[src/rtl/spi_sample_responder.sv]
// ---------------------------------------------------------------------------
// spi_sample_responder
//
// SPI mode-0 slave acting as the sample source of the moving-average filter's
// SPI link. Sample words pushed on the valid/ready port are buffered in a
// small FIFO. Each chip-select frame pops one word and shifts it out MSB-first
// on MISO. The MOSI bits received in the same frame are presented as a
// command word on rx_data_o, with a one-cycle rx_valid_o strobe.
//
// The SPI inputs are asynchronous to clk_i. They are synchronized, and every
// SPI event is detected as an edge of a synchronized signal. The master
// therefore has to keep sclk high and low for at least three clk periods.
//
// Optional build macro: SPI_RESPONDER_PARITY_EN
//   When defined, each frame is WIDTH+1 bits long.
//   - MISO appends an even-parity bit after the data LSB.
//   - The master's last MOSI bit is taken as its parity bit.
//   - A mismatch sets the sticky parity_err_o output, which underflow_clr_i
//     clears.
//
// Ports
//   clk_i, rst_i        system clock, synchronous active-high reset
//   sclk_i, cs_n_i      SPI clock / active-low chip select (asynchronous)
//   mosi_i              SPI data from the master
//   miso_o, miso_oe_o   SPI data to the master and its output enable
//   wr_data_i/valid_i   sample word to queue
//   wr_ready_o          FIFO can accept a word
//   rx_data_o/valid_o   last complete MOSI word, one-cycle update strobe
//   level_o             FIFO occupancy
//   underflow_o         sticky: a frame started with an empty FIFO
//   underflow_clr_i     clears underflow_o (and parity_err_o)
//   parity_err_o        sticky parity mismatch (parity build only)
// ---------------------------------------------------------------------------
module spi_sample_responder #(
    parameter int               WIDTH       = 8,
    parameter int               DEPTH       = 4,
    parameter logic [WIDTH-1:0] IDLE_WORD   = '0,
    parameter int               SYNC_STAGES = 2
) (
    input  logic                       clk_i,
    input  logic                       rst_i,
    input  logic                       sclk_i,
    input  logic                       cs_n_i,
    input  logic                       mosi_i,
    output logic                       miso_o,
    output logic                       miso_oe_o,
    input  logic [WIDTH-1:0]           wr_data_i,
    input  logic                       wr_valid_i,
    output logic                       wr_ready_o,
    output logic [WIDTH-1:0]           rx_data_o,
    output logic                       rx_valid_o,
    output logic [$clog2(DEPTH+1)-1:0] level_o,
`ifdef SPI_RESPONDER_PARITY_EN
    output logic                       parity_err_o,
`endif
    output logic                       underflow_o,
    input  logic                       underflow_clr_i
);

`ifdef SPI_RESPONDER_PARITY_EN
    localparam int FRAME = WIDTH + 1;
`else
    localparam int FRAME = WIDTH;
`endif
    localparam int CW = $clog2(FRAME + 1);
    localparam int PW = $clog2(DEPTH);
    localparam int LW = $clog2(DEPTH + 1);

    typedef enum logic [1:0] {
        ST_IDLE  = 2'd0,
        ST_SHIFT = 2'd1,
        ST_DONE  = 2'd2
    } state_t;

    // -----------------------------------------------------------------------
    // Input synchronizers and edge detection
    // -----------------------------------------------------------------------
    logic [SYNC_STAGES-1:0] sclk_sync_q, cs_sync_q, mosi_sync_q;
    logic                   sclk_prev_q, cs_prev_q;
    logic                   sclk_s, cs_s, mosi_s;
    logic                   sclk_rise, sclk_fall, cs_fall, cs_rise;

    // cs_n resets to its idle (high) level so that leaving reset does not
    // look like a frame start.
    always_ff @(posedge clk_i) begin
        if (rst_i) begin
            sclk_sync_q <= '0;
            cs_sync_q   <= '1;
            mosi_sync_q <= '0;
            sclk_prev_q <= 1'b0;
            cs_prev_q   <= 1'b1;
        end else begin
            sclk_sync_q <= {sclk_sync_q[SYNC_STAGES-2:0], sclk_i};
            cs_sync_q   <= {cs_sync_q[SYNC_STAGES-2:0], cs_n_i};
            mosi_sync_q <= {mosi_sync_q[SYNC_STAGES-2:0], mosi_i};
            sclk_prev_q <= sclk_sync_q[SYNC_STAGES-1];
            cs_prev_q   <= cs_sync_q[SYNC_STAGES-1];
        end
    end

    assign sclk_s    = sclk_sync_q[SYNC_STAGES-1];
    assign cs_s      = cs_sync_q[SYNC_STAGES-1];
    assign mosi_s    = mosi_sync_q[SYNC_STAGES-1];
    assign sclk_rise = sclk_s & ~sclk_prev_q;
    assign sclk_fall = ~sclk_s & sclk_prev_q;
    assign cs_fall   = ~cs_s & cs_prev_q;
    assign cs_rise   = cs_s & ~cs_prev_q;

    // -----------------------------------------------------------------------
    // Sample FIFO
    // -----------------------------------------------------------------------
    logic [WIDTH-1:0] mem_q [DEPTH];
    logic [PW-1:0]    rd_ptr_q, wr_ptr_q;
    logic [LW-1:0]    level_q, level_d;
    logic             wr_ready_q;
    logic             push, pop, empty;
    state_t           state_q;

    assign empty = (level_q == '0);

    always_comb begin
        push    = wr_valid_i && wr_ready_q;
        pop     = (state_q == ST_IDLE) && cs_fall && !empty;
        level_d = level_q;
        if (push && !pop)
            level_d = level_q + LW'(1);
        else if (!push && pop)
            level_d = level_q - LW'(1);
    end

    // wr_ready is registered from the next level. When the FIFO is full, a
    // pop reopens it only from the following cycle, so a full FIFO never
    // accepts a write in the same cycle it pops.
    always_ff @(posedge clk_i) begin
        if (rst_i) begin
            rd_ptr_q   <= '0;
            wr_ptr_q   <= '0;
            level_q    <= '0;
            wr_ready_q <= 1'b1;
        end else begin
            if (push) wr_ptr_q <= wr_ptr_q + PW'(1);
            if (pop)  rd_ptr_q <= rd_ptr_q + PW'(1);
            level_q    <= level_d;
            wr_ready_q <= (level_d != LW'(DEPTH));
        end
    end

    // Storage needs no reset; occupancy is tracked by the pointers and level.
    always_ff @(posedge clk_i) begin
        if (push) mem_q[wr_ptr_q] <= wr_data_i;
    end

    // -----------------------------------------------------------------------
    // Frame FSM
    // -----------------------------------------------------------------------
    logic [FRAME-1:0] tx_shreg_q, tx_load;
    logic [FRAME-2:0] rx_shreg_q;
    logic [FRAME-1:0] rx_next;
    logic [WIDTH-1:0] tx_word;
    logic [CW-1:0]    bit_cnt_q;
    logic [WIDTH-1:0] rx_data_q;
    logic             rx_valid_q;
    logic             underflow_q;
`ifdef SPI_RESPONDER_PARITY_EN
    logic             parity_err_q;
`endif

    assign tx_word = empty ? IDLE_WORD : mem_q[rd_ptr_q];
`ifdef SPI_RESPONDER_PARITY_EN
    // The even-parity bit rides behind the data LSB in the same shift register.
    assign tx_load = {tx_word, ^tx_word};
`else
    assign tx_load = tx_word;
`endif
    // Received bits including the one being captured on this sclk rise
    assign rx_next = {rx_shreg_q, mosi_s};

    always_ff @(posedge clk_i) begin
        if (rst_i) begin
            state_q      <= ST_IDLE;
            tx_shreg_q   <= '0;
            rx_shreg_q   <= '0;
            bit_cnt_q    <= '0;
            rx_data_q    <= '0;
            rx_valid_q   <= 1'b0;
            underflow_q  <= 1'b0;
`ifdef SPI_RESPONDER_PARITY_EN
            parity_err_q <= 1'b0;
`endif
        end else begin
            rx_valid_q <= 1'b0;
            // Clear first; a set later in this block takes priority.
            if (underflow_clr_i) begin
                underflow_q  <= 1'b0;
`ifdef SPI_RESPONDER_PARITY_EN
                parity_err_q <= 1'b0;
`endif
            end
            case (state_q)
                ST_IDLE: begin
                    if (cs_fall) begin
                        tx_shreg_q <= tx_load;
                        bit_cnt_q  <= '0;
                        if (empty) underflow_q <= 1'b1;
                        state_q    <= ST_SHIFT;
                    end
                end
                ST_SHIFT: begin
                    if (cs_rise) begin
                        // Aborted frame: the popped word is dropped and
                        // rx_data is left untouched.
                        state_q <= ST_IDLE;
                    end else if (sclk_rise) begin
                        rx_shreg_q <= rx_next[FRAME-2:0];
                        bit_cnt_q  <= bit_cnt_q + CW'(1);
                        if (bit_cnt_q == CW'(FRAME - 1)) begin
                            state_q    <= ST_DONE;
                            rx_data_q  <= rx_next[FRAME-1 -: WIDTH];
                            rx_valid_q <= 1'b1;
`ifdef SPI_RESPONDER_PARITY_EN
                            // Data plus parity must XOR to zero.
                            if (^rx_next) parity_err_q <= 1'b1;
`endif
                        end
                    end else if (sclk_fall) begin
                        tx_shreg_q <= {tx_shreg_q[FRAME-2:0], 1'b0};
                    end
                end
                ST_DONE: begin
                    if (cs_rise) state_q <= ST_IDLE;
                end
                default: state_q <= ST_IDLE;
            endcase
        end
    end

    // -----------------------------------------------------------------------
    // Outputs
    // -----------------------------------------------------------------------
    // MISO shows the shift register MSB only while a frame is shifting and
    // the pin is enabled. Outside a shifting frame (including DONE) it is 0.
    assign miso_oe_o    = ~cs_s;
    assign miso_o       = ~cs_s && (state_q == ST_SHIFT) && tx_shreg_q[FRAME-1];
    assign wr_ready_o   = wr_ready_q;
    assign rx_data_o    = rx_data_q;
    assign rx_valid_o   = rx_valid_q;
    assign level_o      = level_q;
    assign underflow_o  = underflow_q;
`ifdef SPI_RESPONDER_PARITY_EN
    assign parity_err_o = parity_err_q;
`endif

endmodule

[config.mk]
export PLATFORM = asap7
export DESIGN_NAME = spi_sample_responder
export DESIGN_NICKNAME = d
export VERILOG_FILES = /design/src/rtl/spi_sample_responder.sv
export SDC_FILE = /design/constraint.sdc
export NUM_CORES = 1
export LEC_CHECK = 0
export BUFFER_PORTS_ARGS = -buffer_cell BUFx2_ASAP7_75t_R
export CORE_MARGIN = 1
export CORE_UTILIZATION = 60
export CORNER = WC
export DETAILED_ROUTE_END_ITERATION = 10
export PLACE_DENSITY = 0.81
export SLEW_MARGIN = 10
export SYNTH_ARGS = -nofsm -noshare
export SYNTH_HDL_FRONTEND = slang
export SYNTH_SLANG_ARGS = --single-unit
[constraint.sdc]
# times in ps, capacitances in fF
create_clock -name clk_i -period 431 [get_ports clk_i]
set_input_delay 43.1 -clock clk_i [delete_from_list [all_inputs] [get_ports clk_i]]
set_output_delay 43.1 -clock clk_i [all_outputs]
set_load 0.5 [all_outputs]
==> flow_summary.toml, run 1 <==
[floorplan]
start_util_pct = 62.5
die_h_um = 11.5
rows = 34
dieArea_um2 = 132
core_um2 = 86.8
io_pins = 31
die_w_um = 11.5

[drt]
ant_nets = 0
drc = 0
vias = 3566
wl_per_cell_um = 1.50
drt-pass1-iter-count = 3
viasPerCell = 6.62
drt_iter0_drc = 106
routed_wl_um = 810

[timing]
maxSlewViolCount = 0
setup-tns-final_ps = 0
setup_viol = 0
tightestPinTransition_ps = 223
hold_viol_final = 0
skew_ps = 10.1
rsz0062_at_grt = "false"
max-slew-margin-rel_pct = 30.4
max_freq_mhz = 2480
timing.final.crit_share_pct = 93.6
layout_setup_ws_ps = 27.7
min_period_ps = 403
holdWs_ps = 15.2

[clock_network]
cts_root_buf = "BUFx2"
postCtsHoldBufs = 24
cts_buffer_depth = 2
clk_pin_slew_ps = 60
clock_sinks = 81
cts_tree = "built"
postCtsSetupRepairBufs = 0
clock_latency_ps = 99
cts_htree_levels = 3
cts_buffers = 9
cts_resized = 0

[setup_path]
worstPathRequired_ps = 525
reg2reg_slack_ps = 28
end_kind = "flop"
cp_max_fo = 12
startpoint_type = "flop"
worstSetupPathType = "reg -> reg"
critPathArrivalTime_ps = 498

[grt]
use_m2_pct = 17.9
grtUsageTotal_pct = 7.76
grt_pass1_wl_mm = 1.39
busiest_layer = "M2"
gr-total-overflow = 0
m3_usage_pct = 15.3
grt_pass1_vias = 3298
grt_max_degree = 33
use_m4_pct = 2.15

[power_and_ir_drop]
powerDensity_nw_per_um2 = 7630
fin_total_pwr_uw = 458
p_leak_nw = 746
irDropWorstVdd_mv = 2.67

[logic_synthesis]
synth_cells = 429
syn-mean-instance-area_um2 = 0.126
synth_flop_cell = "DFFHQNx1"
ys_types = 27
synth_area_um2 = 54.2
synth-seq-area-share_pct = 43.6
synthesis.nets = 444
synth-seq-cells = 81
yosysWarningCount = 1
synthArstFlopShare_pct = 0

[finish]
nets = 481
n_antenna_cell = 0
drive_gt1_share_pct = 38.2
syn2layout_area_growth_pct = 10.8

[placement]
post-place-ws_ps = 45.8
gp_congestion = 0.534
io_buffers = 30
hpwlAfterDp_um = 560

[min_path]
hp-class = "in -> reg"

[outcome]
outcome = "finished, final reports clean"

[run]
cap_violations = 0
cell usage after synthesis, types with 2 or more instances:
cell type	number	area share [%]
DFFHQNx1	81	44
NAND2x1	64	10
INVx1	55	4.4
BUFx2	39	5.2
OA211x2	35	7.5
AO21x1	27	4.4
OA21x2	26	4.9
NOR2x1	19	3.1
AND2x2	16	2.6
AO32x1	8	1.7
AND3x1	7	1.1
BUFx6f	6	1.6
OR3x1	6	0.97
AND4x1	5	0.94
XNOR2x2	5	1.5
AOI21x1	4	0.86
BUFx3	4	0.65
OR2x2	4	0.65
OR5x1	4	0.86
OAI21x1	3	0.65
OR4x1	3	0.56
AO221x1	2	0.54
OAI22x1	2	0.54
final cells by class:
| class | count | area [um^2] |
|---|---|---|
| Timing Repair Buffer | 75 | 5.63 |
| Inverter | 57 | 2.55 |
| Fill cell | 466 | 26.7 |
| Clock buffer | 15 | 2.23 |
| Tap cell | 68 | 1.98 |
| Clock inverter | 1 | 0.0729 |
| Sequential cell | 81 | 23.6 |
| Multi-Input combinational cell | 242 | 24.0 |
placed cells by master (no fill, tap or decap), drive strengths merged:
cell and instances:
OR4 3, OA21 26, NOR2 19, INV 58, NOR3 1, OAI22 2, AND2 16, AO221 2
AO32 8, OR5 4, OAI21 3, DFFHQN 81, AND3 7, AO21 27, AO22 1, AOI21 4
BUF 90, XNOR2 5, NAND2 64, OR2 4, AND4 5, OR3 6, OA211 35
power by group:
part	internal (mW)	total (mW)	leakage, nW	switching, mW
combinational	0.0519	0.0851	469	0.0327
clock	0.0785	0.138	43.0	0.0595
sequential	0.215	0.235	233	0.0193
routing by layer:
| metal | share of wire [%] | wire length (um) | vias up |
|---|---|---|---|
| M1 | - | - | 1466 |
| M2 | 41 | 334 | 1901 |
| M3 | 48 | 391 | 173 |
| M4 | 7.7 | 62 | 26 |
| M5 | 2.5 | 20 | 0 |
| M6 | 0 | 0 | 0 |
| M7 | 0 | 0 | - |
per-stage QoR:
step	instances	area, um^2	util (%)
after floorplan	429	54.2	-
after global routing	539	60.1	69.2
final	539	60.1	69.2
after CTS	532	59.5	68.6
after detailed placement	492	55.5	64.0
after global placement	492	55.5	64.0
cells by family after synthesis:
kind of cell,after synthesis,share of synthesized area [%]
and+or+nand+nor,129,21.4
AOI/OAI and AO/OA,108,21.3
DFF,81,43.6
xor gates and xnor gates,5,1.48
buffers and inverters,106,12.2
path summary, 6_finish.rpt:
kind,depth (start not counted),endpoint,startpoint
min,4,mosi_sync_q[0],mosi_i
max reg2reg,6,tx_shreg_q[3],state_q[0]
min reg2reg,1,sclk_sync_q[1],sclk_sync_q[0]
max,6,tx_shreg_q[3],state_q[0]
flip-flops by register name, summed over array words and instances, names as in the netlist, 3 cells and up, named ones only:
register / flops
bit_cnt_q: 4
level_o: 3
mem_q: 32
rx_data_o: 8
rx_shreg_q: 7
tx_shreg_q: 8
critical path: stages (launching register included):
cell,delay [ps]
DFFHQNx1,120
INVx4,33
OA211x2,75
AOI21x1,29
BUFx2,62
NAND2x1,21
OA211x2,56
No activity file was read; power rests on OpenSTA's default activity.
==> run 2: changes to the inputs <==
--- a/config.mk
+++ b/config.mk
@@ -7,10 +7,10 @@
 export LEC_CHECK = 0
 export BUFFER_PORTS_ARGS = -buffer_cell BUFx2_ASAP7_75t_R
 export CORE_MARGIN = 1
-export CORE_UTILIZATION = 60
+export CORE_UTILIZATION = 65
 export CORNER = WC
 export DETAILED_ROUTE_END_ITERATION = 10
-export PLACE_DENSITY = 0.81
+export PLACE_DENSITY = 0.87
 export SLEW_MARGIN = 10
 export SYNTH_ARGS = -nofsm -noshare
 export SYNTH_HDL_FRONTEND = slang
==> constraint.sdc (replaced) <==
# times in ps, capacitances in fF
create_clock -name clk_i -period 510 [get_ports clk_i]
set_input_delay 51 -clock clk_i [delete_from_list [all_inputs] [get_ports clk_i]]
set_output_delay 51 -clock clk_i [all_outputs]
set_load 0.5 [all_outputs]
==> run 2 against run 1 <==
Power shrank 17%; first-iteration DRC count shrank 8.5%; sequential power shrank 15%; worst setup slack gained 70 ps; register-to-register slack gained 70 ps; clock skew grew 1.1 ps; via count shrank 4.7%; flip-flop and latch count is the same; hold slack lost 9.0 ps; cell count shrank 3.7%; sequential share of layout area grew 1.1 points; critical endpoint is now rx_data_o[7].
==> flow_summary.toml, run 2 (same netlist as run 1, synthesis figures left out) <==
[clock_network]
cts_htree_levels = 3
cts_resized = 0
cts_root_buf = "BUFx2"
clk_pin_slew_ps = 64
postCtsHoldBufs = 16
postCtsSetupRepairBufs = 0
cts_buffers = 9
cts_buffer_depth = 2
clock_sinks = 81
clock_latency_ps = 101
cts_tree = "built"

[setup_path]
slowest_stage = "DFFHQNx1"
crit_chain = "INVx4, OA211x2, AND3x1, BUFx2, NAND2x1, OA211x2"
worstSetupPathType = "reg -> reg"
cp_slowest_stage_delay_ps = 118
reg2reg_slack_ps = 97
startpoint_type = "flop"
cp_max_fo = 17
rr_worst_depth = 6
r2r-end = "rx_data_o[7]"
reg2reg_from = "state_q[0]"
worstPathRequired_ps = 586
path_delay_family = "flip-flops"
end_kind = "flop"
crit_buf_inv = 2
critPathArrivalTime_ps = 489
crit_top_cell = "OA211x2"

[placement]
hpwlAfterDp_um = 548
dpl_cell_area_um2 = 54.9
io_buffers = 30
placed_cells = 485
post-place-ws_ps = 108
gp_congestion = 0.531

[finish]
final_common_cell = "DFFHQNx1"
drive_gt1_share_pct = 35.8
design_area_um2 = 58.4
largest_reg_flops = 32
stdcell_count = 519
nets = 463
layout_common_cells = "DFFHQNx1, BUFx2, NAND2x1"
syn2layout_area_growth_pct = 7.80
final_util_pct = 72.3
largest-register = "mem_q"
n_antenna_cell = 0

[timing]
min_period_ps = 413
max-slew-margin-rel_pct = 28.1
holdWs_ps = 6.19
hold_viol_final = 0
layout_setup_ws_ps = 97.3
tightestPinTransition_ps = 230
maxSlewViolCount = 0
rsz0062_at_grt = "false"
max_freq_mhz = 2420
skew_ps = 11.2
setup_viol = 0
timing.final.crit_share_pct = 80.9
setup-tns-final_ps = 0

[grt]
gr-total-overflow = 0
grt_pass1_vias = 3253
grt_max_degree = 30
grt_pass1_wl_mm = 1.37
grtUsageTotal_pct = 8.32

[power_and_ir_drop]
combinationalPowerShare_pct = 18.3
fin_total_pwr_uw = 381
p_leak_nw = 718
swShare_pct = 24.5
irDropWorstVdd_mv = 2.32
p_sw_uw = 93.5
powerDensity_nw_per_um2 = 6520
p_int_uw = 287
p_seq_share_pct = 52.2
clkPwrFrac_pct = 29.4

[min_path]
hp-class = "in -> reg"
worstHoldEndpoint = "bit_cnt_q[3]"
hp-start = "rst_i"
hold_path_depth = 3

[floorplan]
core_um2 = 80.8
dieArea_um2 = 124
rows = 33
die_w_um = 11.1
io_pins = 31
die_h_um = 11.1
start_util_pct = 67.0

[drt]
drc = 0
m3_wirelength_um = 383
wl_per_cell_um = 1.51
viasPerCell = 6.55
drt-pass1-iter-count = 4
routed_wl_um = 785
wl_m4_um = 63
m2Wirelength_um = 313
vias = 3397
drt_iter0_drc = 97
ant_nets = 0

[outcome]
outcome = "finished, final reports clean"

[run]
cap_violations = 0
run 2: cell types whose count changed in the layout (fill, tap and decap cells not counted), sizes merged:
cell / change
BUF: -18
run 2: per-layer routing:
metal	part of all wire [%]	GRT usage, %	up-vias
M6	0	0	0
M2	40	18.7	1788
M4	8.0	2.29	25
M1	-	-	1430
M5	3.2	3.12	0
M7	0	0	-
M3	49	16.5	154
run 2: layout make-up:
class,count,area [um^2]
multi-input cells,242,24.0
inverters,57,2.55
flip-flops and latches,81,23.6
well taps,66,1.92
fillers,411,22.4
clock buffers,15,2.13
repair buffers,57,4.16
clock inverters,1,0.0729
run 2: worst max path at each step:
stage               startpoint            to  slack, ps  depth (start not counted)
floorplan           state_q[0]  rx_data_o[6]         98                          9
CTS                 state_q[0]  rx_data_o[7]         97                          6
global placement    state_q[0]  rx_data_o[1]        114                          6
finish              state_q[0]  rx_data_o[7]         97                          6
global route        state_q[0]  rx_data_o[7]         84                          6
detailed placement  state_q[0]  rx_data_o[3]        108                          6
run 2: power groups by stage:
stage	sequential (mW)	clock [mW]	combinational, mW
3_5_place_dp	0.205	0	0.0678
2_1_floorplan	0.203	0	0.0632
4_1_cts	0.199	0.113	0.0698
5_1_grt	0.201	0.118	0.0737
3_3_place_gp	0.205	0	0.0667
6_report	0.199	0.112	0.0699
run 2: worst reg2reg max path, stage delays in order (launching register included):
cell and delay, ps:
DFFHQNx1 118, INVx4 33, OA211x2 75, AND3x1 32
BUFx2 60, NAND2x1 31, OA211x2 43
